[config.mk]
export PLATFORM = ihp-sg13g2
export DESIGN_NAME = dck_loader
export DESIGN_NICKNAME = d
export VERILOG_FILES = /design/src/rtl/dck_loader_pkg.sv /design/src/rtl/dck_loader_chunk_sel.sv /design/src/rtl/dck_loader.sv
export SDC_FILE = /design/constraint.sdc
export NUM_CORES = 1
export LEC_CHECK = 0
export CAP_MARGIN = 20
export CORE_MARGIN = 22
export CORE_UTILIZATION = 28
export DETAILED_ROUTE_END_ITERATION = 8
export DONT_BUFFER_PORTS = 1
export GPL_ROUTABILITY_DRIVEN = 0
export PLACE_DENSITY = 0.52
export SKIP_CTS_REPAIR_TIMING = 1
export SYNTH_ARGS = -nofsm -noshare
export SYNTH_HDL_FRONTEND = slang
export SYNTH_HIERARCHICAL = 1
export SYNTH_SLANG_ARGS = --single-unit
[constraint.sdc]
create_clock -name clk_sys -period 1.95 [get_ports clk_sys]
set_input_delay 0.195 -clock clk_sys [delete_from_list [all_inputs] [get_ports clk_sys]]
set_output_delay 0.195 -clock clk_sys [all_outputs]
set_load 0.05 [all_outputs]
[src/rtl/dck_loader_pkg.sv]
// Shared types and constants for the DCK cartridge image loader.
package dck_loader_pkg;

  typedef enum logic [2:0] {
    S_IDLE,
    S_BANK,
    S_TYPE,
    S_DATA,
    S_SKIP,
    S_DONE,
    S_ERR
  } state_t;

  localparam logic [7:0] ABSENT     = 8'd0;
  localparam logic [7:0] RAM_NODATA = 8'd1;
  localparam logic [7:0] ROM_DATA   = 8'd2;
  localparam logic [7:0] RAM_DATA   = 8'd3;

  localparam int CHUNK_BYTES = 8192;

endpackage

[src/rtl/dck_loader_chunk_sel.sv]
// Finds the lowest data-bearing chunk at or above a start index.
module dck_loader_chunk_sel (
  input  logic [7:0] mask_i,
  input  logic [2:0] start_i,
  output logic [2:0] idx_o,
  output logic       none_o
);

  // Scanning downwards lets the lowest qualifying index win.
  always_comb begin
    idx_o  = 3'd0;
    none_o = 1'b1;
    for (int i = 7; i >= 0; i--) begin
      if (mask_i[i] && (3'(i) >= start_i)) begin
        idx_o  = 3'(i);
        none_o = 1'b0;
      end
    end
  end

endmodule

[src/rtl/dck_loader.sv]
// Parses a DCK download stream, writes the selected bank's chunks into the
// 64 KB DOCK region and builds the present/ROM chunk maps.
module dck_loader
  import dck_loader_pkg::*;
#(
  parameter logic [7:0] BANK_ID = 8'd0
) (
  input  logic        clk_sys,
  input  logic        reset,
  input  logic        dl_active,
  input  logic        dl_wr,
  input  logic [7:0]  dl_data,
  output logic        wr_req,
  output logic [15:0] wr_addr,
  output logic [7:0]  wr_data,
  output logic [7:0]  dock_map,
  output logic [7:0]  dock_rom,
  output logic        done,
  output logic        error
);

  state_t      state_q, state_d;
  logic        active_q;
  logic [7:0]  bank_q, bank_d;
  logic [2:0]  tidx_q, tidx_d;
  logic [7:0]  dmask_q, dmask_d;
  logic [7:0]  pmap_q, pmap_d;
  logic [7:0]  prom_q, prom_d;
  logic [2:0]  ptr_q, ptr_d;
  logic [12:0] cnt_q, cnt_d;
  logic        wr_req_q, wr_req_d;
  logic [15:0] wr_addr_q, wr_addr_d;
  logic [7:0]  wr_data_q, wr_data_d;
  logic [7:0]  map_q, map_d;
  logic [7:0]  rom_q, rom_d;
  logic        done_q, done_d;
  logic        error_q, error_d;

  logic       rise, fall, accept;
  logic [7:0] bit_sel, cur_dmask, cur_pmap, cur_prom;
  logic       t_data, t_present, t_rom, t_bad;
  logic [7:0] sel_mask;
  logic [2:0] sel_start, sel_idx;
  logic       sel_none, last_chunk;

  assign rise   = dl_active & ~active_q;
  assign fall   = ~dl_active & active_q;
  // A byte strobed in the very cycle dl_active drops still belongs to the file.
  assign accept = dl_wr & (dl_active | active_q);

  assign t_bad     = dl_data > RAM_DATA;
  assign t_data    = (dl_data == ROM_DATA) || (dl_data == RAM_DATA);
  assign t_present = (dl_data != ABSENT) && !t_bad;
  assign t_rom     = dl_data == ROM_DATA;

  assign bit_sel   = 8'b1 << tidx_q;
  assign cur_dmask = dmask_q | (t_data    ? bit_sel : 8'h00);
  assign cur_pmap  = pmap_q  | (t_present ? bit_sel : 8'h00);
  assign cur_prom  = prom_q  | (t_rom     ? bit_sel : 8'h00);

  assign sel_mask   = (state_q == S_TYPE) ? cur_dmask : dmask_q;
  assign sel_start  = (state_q == S_TYPE) ? 3'd0 : ptr_q + 3'd1;
  assign last_chunk = (ptr_q == 3'd7) | sel_none;

  dck_loader_chunk_sel u_chunk_sel (
    .mask_i  (sel_mask),
    .start_i (sel_start),
    .idx_o   (sel_idx),
    .none_o  (sel_none)
  );

  always_comb begin
    state_d   = state_q;
    bank_d    = bank_q;
    tidx_d    = tidx_q;
    dmask_d   = dmask_q;
    pmap_d    = pmap_q;
    prom_d    = prom_q;
    ptr_d     = ptr_q;
    cnt_d     = cnt_q;
    wr_req_d  = 1'b0;
    wr_addr_d = wr_addr_q;
    wr_data_d = wr_data_q;
    map_d     = map_q;
    rom_d     = rom_q;
    done_d    = done_q;
    error_d   = error_q;

    if (rise) begin
      state_d = S_BANK;
      tidx_d  = 3'd0;
      dmask_d = 8'h00;
      pmap_d  = 8'h00;
      prom_d  = 8'h00;
      ptr_d   = 3'd0;
      cnt_d   = 13'd0;
      map_d   = 8'h00;
      rom_d   = 8'h00;
      done_d  = 1'b0;
      error_d = 1'b0;
    end else begin
      if (accept) begin
        case (state_q)
          S_BANK: begin
            bank_d  = dl_data;
            tidx_d  = 3'd0;
            dmask_d = 8'h00;
            pmap_d  = 8'h00;
            prom_d  = 8'h00;
            state_d = S_TYPE;
          end
          S_TYPE: begin
            if (t_bad) begin
              state_d = S_ERR;
              error_d = 1'b1;
            end else begin
              dmask_d = cur_dmask;
              pmap_d  = cur_pmap;
              prom_d  = cur_prom;
              tidx_d  = tidx_q + 3'd1;
              if (tidx_q == 3'd7) begin
                if (bank_q == BANK_ID) begin
                  map_d = map_q | cur_pmap;
                  rom_d = rom_q | cur_prom;
                end
                ptr_d = sel_idx;
                cnt_d = 13'd0;
                if (sel_none)                state_d = S_BANK;
                else if (bank_q == BANK_ID)  state_d = S_DATA;
                else                         state_d = S_SKIP;
              end
            end
          end
          S_DATA, S_SKIP: begin
            if (state_q == S_DATA) begin
              wr_req_d  = 1'b1;
              wr_addr_d = {ptr_q, cnt_q};
              wr_data_d = dl_data;
            end
            cnt_d = cnt_q + 13'd1;
            if (cnt_q == 13'(CHUNK_BYTES - 1)) begin
              if (last_chunk) state_d = S_BANK;
              else            ptr_d   = sel_idx;
            end
          end
          default: ;
        endcase
      end

      // End of file is judged on the state reached after any coincident byte.
      if (fall) begin
        case (state_d)
          S_BANK: begin
            state_d = S_DONE;
            done_d  = 1'b1;
          end
          S_TYPE, S_DATA, S_SKIP: begin
            state_d = S_ERR;
            error_d = 1'b1;
          end
          default: ;
        endcase
      end
    end
  end

  always_ff @(posedge clk_sys) begin
    if (reset) begin
      state_q   <= S_IDLE;
      active_q  <= 1'b0;
      bank_q    <= 8'h00;
      tidx_q    <= 3'd0;
      dmask_q   <= 8'h00;
      pmap_q    <= 8'h00;
      prom_q    <= 8'h00;
      ptr_q     <= 3'd0;
      cnt_q     <= 13'd0;
      wr_req_q  <= 1'b0;
      wr_addr_q <= 16'h0000;
      wr_data_q <= 8'h00;
      map_q     <= 8'h00;
      rom_q     <= 8'h00;
      done_q    <= 1'b0;
      error_q   <= 1'b0;
    end else begin
      state_q   <= state_d;
      active_q  <= dl_active;
      bank_q    <= bank_d;
      tidx_q    <= tidx_d;
      dmask_q   <= dmask_d;
      pmap_q    <= pmap_d;
      prom_q    <= prom_d;
      ptr_q     <= ptr_d;
      cnt_q     <= cnt_d;
      wr_req_q  <= wr_req_d;
      wr_addr_q <= wr_addr_d;
      wr_data_q <= wr_data_d;
      map_q     <= map_d;
      rom_q     <= rom_d;
      done_q    <= done_d;
      error_q   <= error_d;
    end
  end

  assign wr_req   = wr_req_q;
  assign wr_addr  = wr_addr_q;
  assign wr_data  = wr_data_q;
  assign dock_map = map_q;
  assign dock_rom = rom_q;
  assign done     = done_q;
  assign error    = error_q;

endmodule

==> impl_metrics.toml, run 1 <==
[run_status]
outcome = "finished, violations left"
violations = "fanout limit"

[synthesis]
ys.flop_type = "dfrbpq_1"
yosysWarnings = 4
seq_area_frac_synth = 0.5164
synthTopCellsByCount = "dfrbpq_1, a21oi_1, nand2_1"
synth_cell_types = 33
synth_top_area_cell = "dfrbpq_1"
synth_area_per_cell_um2 = 15.73
ys_seq_elements = 98
yosysTopAreaCellShare = 0.5164
syn_area_mm2 = 0.009297
yosysMostFrequentCell = "dfrbpq_1"
synth_area_leaders = "dfrbpq_1, a21oi_1, nand2_1"
syn_inst = 591

[global_routing]
grt.metal2_usage = 0.1183
grt_use_total = 0.04910
globalRoutemetal3Util = 0.08185
grt_pass1_wl_um = 28690
busiest_layer = "Metal2"
grt_max_degree = 38
use_metal4 = 0
overflow = 0
antenna_found_initial = 0
grt_pass1_vias = 4378

[floorplan]
tap_cells = 0
die_x_um = 226.2
die-area_mm2 = 0.05118
ios = 55
rows = 48
start_util = 0.2817
coreArea_mm2 = 0.03301
die_h_um = 226.2

[final_layout]
final_core_util = 0.3412
nets = 771
area_growth_pct = 21.14
diodes = 0
drive_above_1_share = 0.07004

[sta]
worst_slack_ns = 0.003195
final-max-slew-violation-count = 0
hold_viol_final = 0
period_share = 0.9984
setup-violations-final = 0
max_freq_mhz = 513.7
min_period_ns = 1.947
setup_tns_ns = 0
tightest_slew_ns = 0.6948
drv_fanout = 2
slew_headroom = 0.7229
rsz0062_at_grt = "true"
finClkSkew_ns = 0.01943

[setup_path]
cp.arrival_ns = 2.12
ff2ff_path_depth = 15
end_kind = "flop"
reg2reg_slack_ns = 0.003
path_class = "reg -> reg"
timing.rr.end = "state_q[1]"
required_ns = 2.13
cp-start-kind = "flop"
r2r-start = "state_q[2]"
crit_path_max_fanout = 5

[placed_design]
port_buffers = 0
dp_hpwl_um = 14160
dp_slack_ns = -0.09761

[clock_network]
cts_sinks = 98
cts_made_buffers = 17
cts_buffer_depth = 2
htreeDepth = 4
cts_root_buf = "buf_8"
clk_pin_slew_ns = 0.03
cts_tree = "done"
clkLatencyLatePin_ns = 0.31

[hold_path]
min_to = "bank_q[0]"
hold_path.startpoint = "dl_data[0]"
holdPathStages = 2
hold_class = "in -> reg"

[pwr]
powerDensity_mw_per_mm2 = 420.2
ir_worst_vdd_v = 0.01232
p_leak_uw = 1.397

[detailed_routing]
firstDrtPassIters = 4
ant_nets = 0
drc = 0
wl_metal4_um = 275
wl_um = 18660
wl_per_cell_um = 24.21
wl_metal3_um = 8621
vias_per_cell = 5.580
drt_iter0_drc = 130
wl_metal2_um = 9767
vias = 4302

[run]
drv_cap = 0
per-stage QoR:
stage / hold WS, ns / cells / instance area [µm²] / total power (µW)
final: 0.007326 / 771 / 11260 / 4732
after floorplan: 0.2773 / 688 / 10010 / 2831
after global routing: 0.002200 / 771 / 11260 / 4875
after global placement: 0.2695 / 725 / 10160 / 2850
after CTS: -0.08273 / 756 / 10990 / 4763
after detailed placement: 0.2698 / 725 / 10160 / 2849
cell usage in the layout (no fill, tap or decap), types with 9 or more instances in the layout:
cell / n
nand2b_1: 12
o21ai_1: 28
buf_2: 9
a21oi_1: 84
nor2_1: 68
nand2_1: 85
a22oi_1: 22
tiehi: 98
dlygate4sd3_1: 10
dfrbpq_1: 97
buf_16: 16
nand3_1: 12
inv_1: 29
a21o_1: 29
buf_1: 81
flip-flops by register name, indices dropped and copies added (netlist names):
signal / count
wr_addr: 16
bank_q: 8
cnt_q: 13
ptr_q: 3
wr_data: 8
done: 1
dock_map: 8
error: 1
dmask_q: 8
wr_req: 1
pmap_q: 8
tidx_q: 3
dock_rom: 8
state_q: 3
prom_q: 8
active_q: 1
routing by layer:
| metal | part of all wire | up-vias |
|---|---|---|
| Metal1 | - | 2359 |
| Metal5 | 0 | - |
| Metal4 | 0.015 | 0 |
| Metal3 | 0.46 | 44 |
| Metal2 | 0.52 | 1899 |
layout make-up:
class                   count  area [µm²]
repair buffers            100       832.8
fillers                  2181       21750
inverters                  15       81.65
clock buffers              17       749.3
multi-input cells         429        4008
tie cells                  98       711.2
flip-flops and latches     98        4803
clock inverters            14       76.20
worst max-delay path by stage:
stage | start | end | slack (ns) | cells after the start
3_3_place_gp | dl_data[2] | error | -0.08 | 14
2_1_floorplan | state_q[1] | error | 0.03 | 16
3_5_place_dp | dl_data[2] | error | -0.1 | 14
6_report | state_q[2] | state_q[1] | 0.003 | 15
5_1_grt | state_q[2] | error | -0.14 | 14
4_1_cts | state_q[2] | state_q[0] | -0.08 | 15
logic make-up (layout without fill, tap and decap cells):
kind of cell / Yosys count / in the layout / synth area share
xor gates and xnor gates: 2 / 2 / 0.003123
buffers and inverters: 63 / 146 / 0.05972
and+or+nand+nor: 256 / 256 / 0.2358
AOI/OAI and AO/OA: 171 / 171 / 0.1842
DFF: 98 / 98 / 0.5164
other: 1 / 98 / 0.0007807
worst max-delay path, cell delays in order (launching register included):
cell and delay, ns:
dfrbpq_2 0.18, nand2b_1 0.10, nand2b_2 0.13, nor3_2 0.16, a21o_1 0.17, nand2b_1 0.09
a21oi_2 0.07, o21ai_1 0.14, nor2_2 0.08, a21oi_2 0.11, buf_2 0.11, nor4_2 0.03
o21ai_1 0.15, buf_2 0.13, nand3_1 0.09, a21oi_1 0.09
power breakdown:
group	internal, µW	switching [µW]	total (µW)
combinational	34.0	82.3	116
clock	1250	635	1890
sequential	2730	2.98	2730
total	4010	720	4730
Note: power is estimated with default switching activity, not from simulation.
==> run 2, diff against run 1 <==
--- a/config.mk
+++ b/config.mk
@@ -5,6 +5,7 @@
 export SDC_FILE = /design/constraint.sdc
 export NUM_CORES = 1
 export LEC_CHECK = 0
+export ABC_AREA = 1
 export CAP_MARGIN = 20
 export CORE_MARGIN = 22
 export CORE_UTILIZATION = 28
@@ -12,6 +13,7 @@
 export DONT_BUFFER_PORTS = 1
 export GPL_ROUTABILITY_DRIVEN = 0
 export PLACE_DENSITY = 0.52
+export SETUP_SLACK_MARGIN = 0.05
 export SKIP_CTS_REPAIR_TIMING = 1
 export SYNTH_ARGS = -nofsm -noshare
 export SYNTH_HDL_FRONTEND = slang
==> run 2 against run 1 <==
  * Cell area decreased by 1.7%
  * First-iteration DRC count decreased by 29%
  * Critical path type unchanged
  * Utilization increased by 1.7 points
  * Sequential share of layout area increased by 0.80 points
  * The flow still finishes with violations (fanout limit)
==> impl_metrics.toml, run 2 <==
[synthesis]
synthTopCellsByCount = "a21oi_1, dfrbpq_1, inv_1"
seq_area_frac_synth = 0.5406
yosysMostFrequentCell = "a21oi_1"
syn_inst = 592
synthXorXnorAreaFrac = 0.001634
synth_compound_area_frac = 0.1916
yosysTopAreaCellShare = 0.5406
yosysWarnings = 4
syn_area_mm2 = 0.008881
synth_top_area_cell = "dfrbpq_1"
synth_area_per_cell_um2 = 15.00
yosys.area_share.simple = 0.1800
synthMuxAreaShare = 0
ys_seq_elements = 98
synth_comb_area_leader = "compound AO/OA/AOI/OAI gates"
synth_area_leaders = "dfrbpq_1, a21oi_1, inv_1"
ys.flop_type = "dfrbpq_1"
synth_cell_types = 28

[placed_design]
dp_slack_ns = -0.1538
dpl_cell_area_mm2 = 0.01005
dp_hpwl_um = 13220
place_inst = 749
port_buffers = 0

[sta]
max_freq_mhz = 539.4
final-max-slew-violation-count = 0
setup_tns_ns = 0
finClkSkew_ns = 0.01596
rsz0062_at_grt = "true"
hold_viol_final = 0
worst_slack_ns = 0.09617
setup-violations-final = 0
hold_ws_ns = 0.03515
drv_fanout = 1
min_period_ns = 1.854
period_share = 0.9507
slew_headroom = 0.8442
tightest_slew_ns = 0.3907

[floorplan]
ios = 55
die_h_um = 222.1
tap_cells = 0
die_x_um = 222.1
rows = 46
start_util = 0.2876
die-area_mm2 = 0.04933
coreArea_mm2 = 0.03088

[setup_path]
max_stage_delay_ns = 0.19
crit_path_max_fanout = 4
reg2reg_slack_ns = 0.1
end_kind = "flop"
cp.arrival_ns = 2.03
cp_top_family = "simple AND/OR/NAND/NOR gates"
ff2ff_path_depth = 21
timing.rr.end = "state_q[1]"
path_cells = "inv_2, nor3_2, inv_2, buf_2, nor2_2, inv_1, nor2_2, a21o_1, a21oi_2, inv_2, nor2_2, and2_2, nor3_2, inv_1, a21oi_1, o21ai_1, nand2_1, nand2_2, nor2_2, nand2_2, a21oi_1"
required_ns = 2.13
path_class = "reg -> reg"
cp-start-kind = "flop"
r2r-start = "state_q[1]"
slowest_stage = "dfrbpq_2"
path_buf_inv = 6
path_common_cell = "nor2_2"

[clock_network]
cts_tree = "done"
cts_sinks = 98
cts_buffer_depth = 2
cts_made_buffers = 17
clkLatencyLatePin_ns = 0.31
clk_pin_slew_ns = 0.03
htreeDepth = 4
cts_root_buf = "buf_8"

[run_status]
outcome = "finished, violations left"
violations = "fanout limit"

[pwr]
switching_share = 0.1527
ir_worst_vdd_v = 0.006670
p_sw_uw = 724.9
power_frac_comb = 0.028
p_int_uw = 4021
clkPwrFrac = 0.394
seqPwrFrac = 0.577
powerDensity_mw_per_mm2 = 428.9
p_leak_uw = 1.270

[final_layout]
layout_commonest_cell = "inv_1"
largest_register_ffs = 16
layout_common_cells = "inv_1, a21oi_1, tiehi, dfrbpq_1, buf_1"
area_growth_pct = 24.62
diodes = 0
nets = 790
drive_above_1_share = 0.09747
n_fill_cell = 2060
final_cells = 790
design_area_mm2 = 0.01107

[hold_path]
hold_class = "in -> reg"
hold_path.startpoint = "dl_data[1]"
min_to = "wr_data[1]"
holdPathStages = 2

[global_routing]
grt_max_degree = 17
grt_pass1_vias = 4291
overflow = 0
use_metal4 = 0.0003639
busiest_layer = "Metal2"
grt_pass1_wl_um = 26710
grt.metal2_usage = 0.1080
grt_use_total = 0.04750
globalRoutemetal3Util = 0.08404
antenna_found_initial = 0

[detailed_routing]
ant_nets = 0
vias = 4157
wl_um = 16950
vias_per_cell = 5.262
wl_per_cell_um = 21.45
firstDrtPassIters = 4
drt_iter0_drc = 92
drc = 0

[run]
drv_cap = 0
## run 2: logic make-up after synthesis
logic type	after synthesis
AND/OR/NAND/NOR	188
AO/OA/AOI/OAI	179
buffers and inverters	125
flip-flops	98
XOR/XNOR	1
other	1
## run 2: layout make-up
cell class / instances / area, µm² / share of cell area
clock inverter: 14 / 76.20 / 0.006885
clock buffer: 17 / 749.3 / 0.06771
sequential: 98 / 4808 / 0.4344
multi-input combinational: 368 / 3393 / 0.3066
inverter: 100 / 573.4 / 0.05180
tie: 98 / 711.2 / 0.06426
timing repair buffer: 95 / 756.6 / 0.06836
## run 2: power by group through the flow
stage	clock (µW)	sequential, µW	combinational, µW
floorplan	0	2760	91.9
global placement	0	2770	129
detailed placement	0	2770	127
CTS	1920	2740	128
global route	2000	2740	155
finish	1870	2740	135
## run 2: per-stage QoR
step | util | power, µW
after floorplan | - | 2857
after detailed placement | 0.3254 | 2893
after global placement | 0.3254 | 2894
after global routing | 0.3584 | 4894
after CTS | 0.3521 | 4789
final | 0.3584 | 4747
## run 2: worst reg2reg max path: stages (launching register included)
cell and delay (ns):
dfrbpq_2 0.19, inv_2 0.03, nor3_2 0.16, inv_2 0.07, buf_2 0.11, nor2_2 0.08
inv_1 0.05, nor2_2 0.06, a21o_1 0.13, a21oi_2 0.04, inv_2 0.04, nor2_2 0.03
and2_2 0.10, nor3_2 0.11, inv_1 0.05, a21oi_1 0.08, o21ai_1 0.10, nand2_1 0.06
nand2_2 0.06, nor2_2 0.06, nand2_2 0.07, a21oi_1 0.07
## run 2: worst max path at each step
stage               startpoint    endpoint  cells past startpoint
floorplan           dl_data[2]  state_q[1]                     23
global placement    dl_data[2]       error                     23
detailed placement  dl_data[2]       error                     23
CTS                 state_q[0]        done                     18
global route        state_q[1]        done                     19
finish              state_q[1]  state_q[1]                     21
## run 2: metal layers
metal | vias to the layer above | wire [µm] | share of wire
Metal5 | - | 66 | 0.0039
Metal1 | 2308 | - | -
Metal2 | 1812 | 8468 | 0.50
Metal3 | 34 | 8199 | 0.48
Metal4 | 3 | 211 | 0.012
==> run 3, diff against run 2 <==
--- a/config.mk
+++ b/config.mk
@@ -8,11 +8,11 @@
 export ABC_AREA = 1
 export CAP_MARGIN = 20
 export CORE_MARGIN = 22
-export CORE_UTILIZATION = 28
+export CORE_UTILIZATION = 35
 export DETAILED_ROUTE_END_ITERATION = 8
 export DONT_BUFFER_PORTS = 1
 export GPL_ROUTABILITY_DRIVEN = 0
-export PLACE_DENSITY = 0.52
+export PLACE_DENSITY = 0.6
 export SETUP_SLACK_MARGIN = 0.05
 export SKIP_CTS_REPAIR_TIMING = 1
 export SYNTH_ARGS = -nofsm -noshare
==> run 3 against run 2 <==
  * The run still ends with fanout limit unresolved
  * Global-route usage rose by 0.78 points
  * Power grew 0.16%
  * Clock power barely moved
  * First-iteration DRC count is 63% higher
  * Register-to-register slack lost 0.06 ns
  * Combinational power grew 9%
  * Count of clock-buffer cells in the layout stayed put
  * Sequential share of layout area down 0.77 points
==> impl_metrics.toml, run 3 (synthesis gave the netlist of run 2 again) <==
[run_status]
outcome = "finished, violations left"
violations = "fanout limit"

[setup_path]
cp.arrival_ns = 2.10
path_cells = "inv_2, nor3_2, inv_2, o21ai_1, a21oi_2, nand3_1, a21oi_1, inv_2, nor2_2, and2_2, inv_2, nand2_2, nand3_1, nand2_1, nand2_2, nand2_2, nand3_1, nor2_2, nand2_2, a21oi_2"
crit_path_max_fanout = 4
r2r-start = "state_q[1]"
slowest_stage = "dfrbpq_2"
cp-start-kind = "flop"
max_stage_delay_ns = 0.19
end_kind = "flop"
path_class = "reg -> reg"
crit_path_start = "state_q[1]"
required_ns = 2.14

[floorplan]
rows = 41
tap_cells = 0
die_h_um = 203.3
ios = 55
die-area_mm2 = 0.04133
start_util = 0.3607
die_x_um = 203.3
coreArea_mm2 = 0.02462

[final_layout]
layout_commonest_cell = "inv_1"
n_fill_cell = 1526
layout_common_cells = "inv_1, a21oi_1, tiehi, buf_1, dfrbpq_1"
final_cells = 805
nets = 805
diodes = 0
area_growth_pct = 26.93
final_core_util = 0.4578
largest_register_ffs = 16
drive_above_1_share = 0.1056
design_area_mm2 = 0.01127

[clock_network]
cts_tree = "done"
htreeDepth = 4
clkLatencyLatePin_ns = 0.31
clk_pin_slew_ns = 0.03
cts_sinks = 98
cts_buffer_depth = 2
cts_made_buffers = 17
cts_root_buf = "buf_8"

[global_routing]
antenna_found_initial = 0
grt_pass1_wl_um = 26630
grt_pass1_vias = 4228
overflow = 0
grt_max_degree = 17
grt_use_total = 0.05534

[run]
drv_cap = 0

[pwr]
powerDensity_mw_per_mm2 = 421.8
p_leak_uw = 0.8776
ir_worst_vdd_v = 0.02308
p_total_uw = 4755

[hold_path]
hold_class = "in -> reg"
hold_path.startpoint = "dl_data[0]"

[detailed_routing]
vias = 4258
drc = 0
drt_iter0_drc = 150
wl_metal3_um = 7567
wl_um = 17330
wl_metal2_um = 9518
wl_per_cell_um = 21.53
vias_per_cell = 5.289
wl_metal4_um = 244
firstDrtPassIters = 4
ant_nets = 0

[sta]
rsz0062_at_grt = "true"
hold_viol_final = 0
slew_headroom = 0.8491
period_share = 0.9819
setup-violations-final = 0
setup_tns_ns = 0
drv_fanout = 1
final-max-slew-violation-count = 0
max_freq_mhz = 522.3
finClkSkew_ns = 0.01784
tightest_slew_ns = 0.3785
min_period_ns = 1.915

[placed_design]
port_buffers = 0
place_inst = 744
dpl_cell_area_mm2 = 0.009996
dp_hpwl_um = 13330
-- run 3: metal layers --
metal,global-route usage,vias to the layer above,share of wire
Metal5,0,-,0
Metal2,0.1357,1867,0.55
Metal4,0.0003197,0,0.014
Metal1,-,2334,-
Metal3,0.09027,57,0.44
-- run 3: power breakdown --
group | internal (µW) | switching [µW]
registers | 2730 | 6.36
logic | 44.4 | 102
clock network | 1250 | 617
total | 4030 | 725
-- run 3: path summary, 6_finish.rpt --
kind | slack, ns | cells after the start | to
setup / recovery | 0.04 | 20 | done
hold / removal | 0.03 | 2 | bank_q[0]
setup reg to reg | 0.04 | 20 | done
hold reg to reg | 0.30 | 2 | pmap_q[5]
-- run 3: through the flow --
stage               setup slack, ns  hold slack, ns
detailed placement          -0.1426          0.2522
CTS                        -0.02857         -0.1007
global route               -0.06925        0.001268
floorplan                   0.05402          0.2449
global placement           -0.06597          0.2515
finish                      0.03523         0.03484
-- run 3: area by class of cell --
| type | count | area [µm²] | share of cell area |
|---|---|---|---|
| tie | 98 | 711.2 | 0.06309 |
| multi-input combinational | 368 | 3418 | 0.3032 |
| inverter | 100 | 573.4 | 0.05086 |
| timing repair buffer | 110 | 934.4 | 0.08289 |
| clock buffer | 17 | 749.3 | 0.06647 |
| clock inverter | 14 | 76.20 | 0.006760 |
| sequential | 98 | 4810 | 0.4267 |
-- run 3: worst max-delay path, delay by kind of cell (launching register included) --
kind / cells / cell delay [ns]
and+or+nand+nor: 12 / 1.05
AOI/OAI and AO/OA: 4 / 0.37
DFF: 1 / 0.19
buffers and inverters: 4 / 0.18
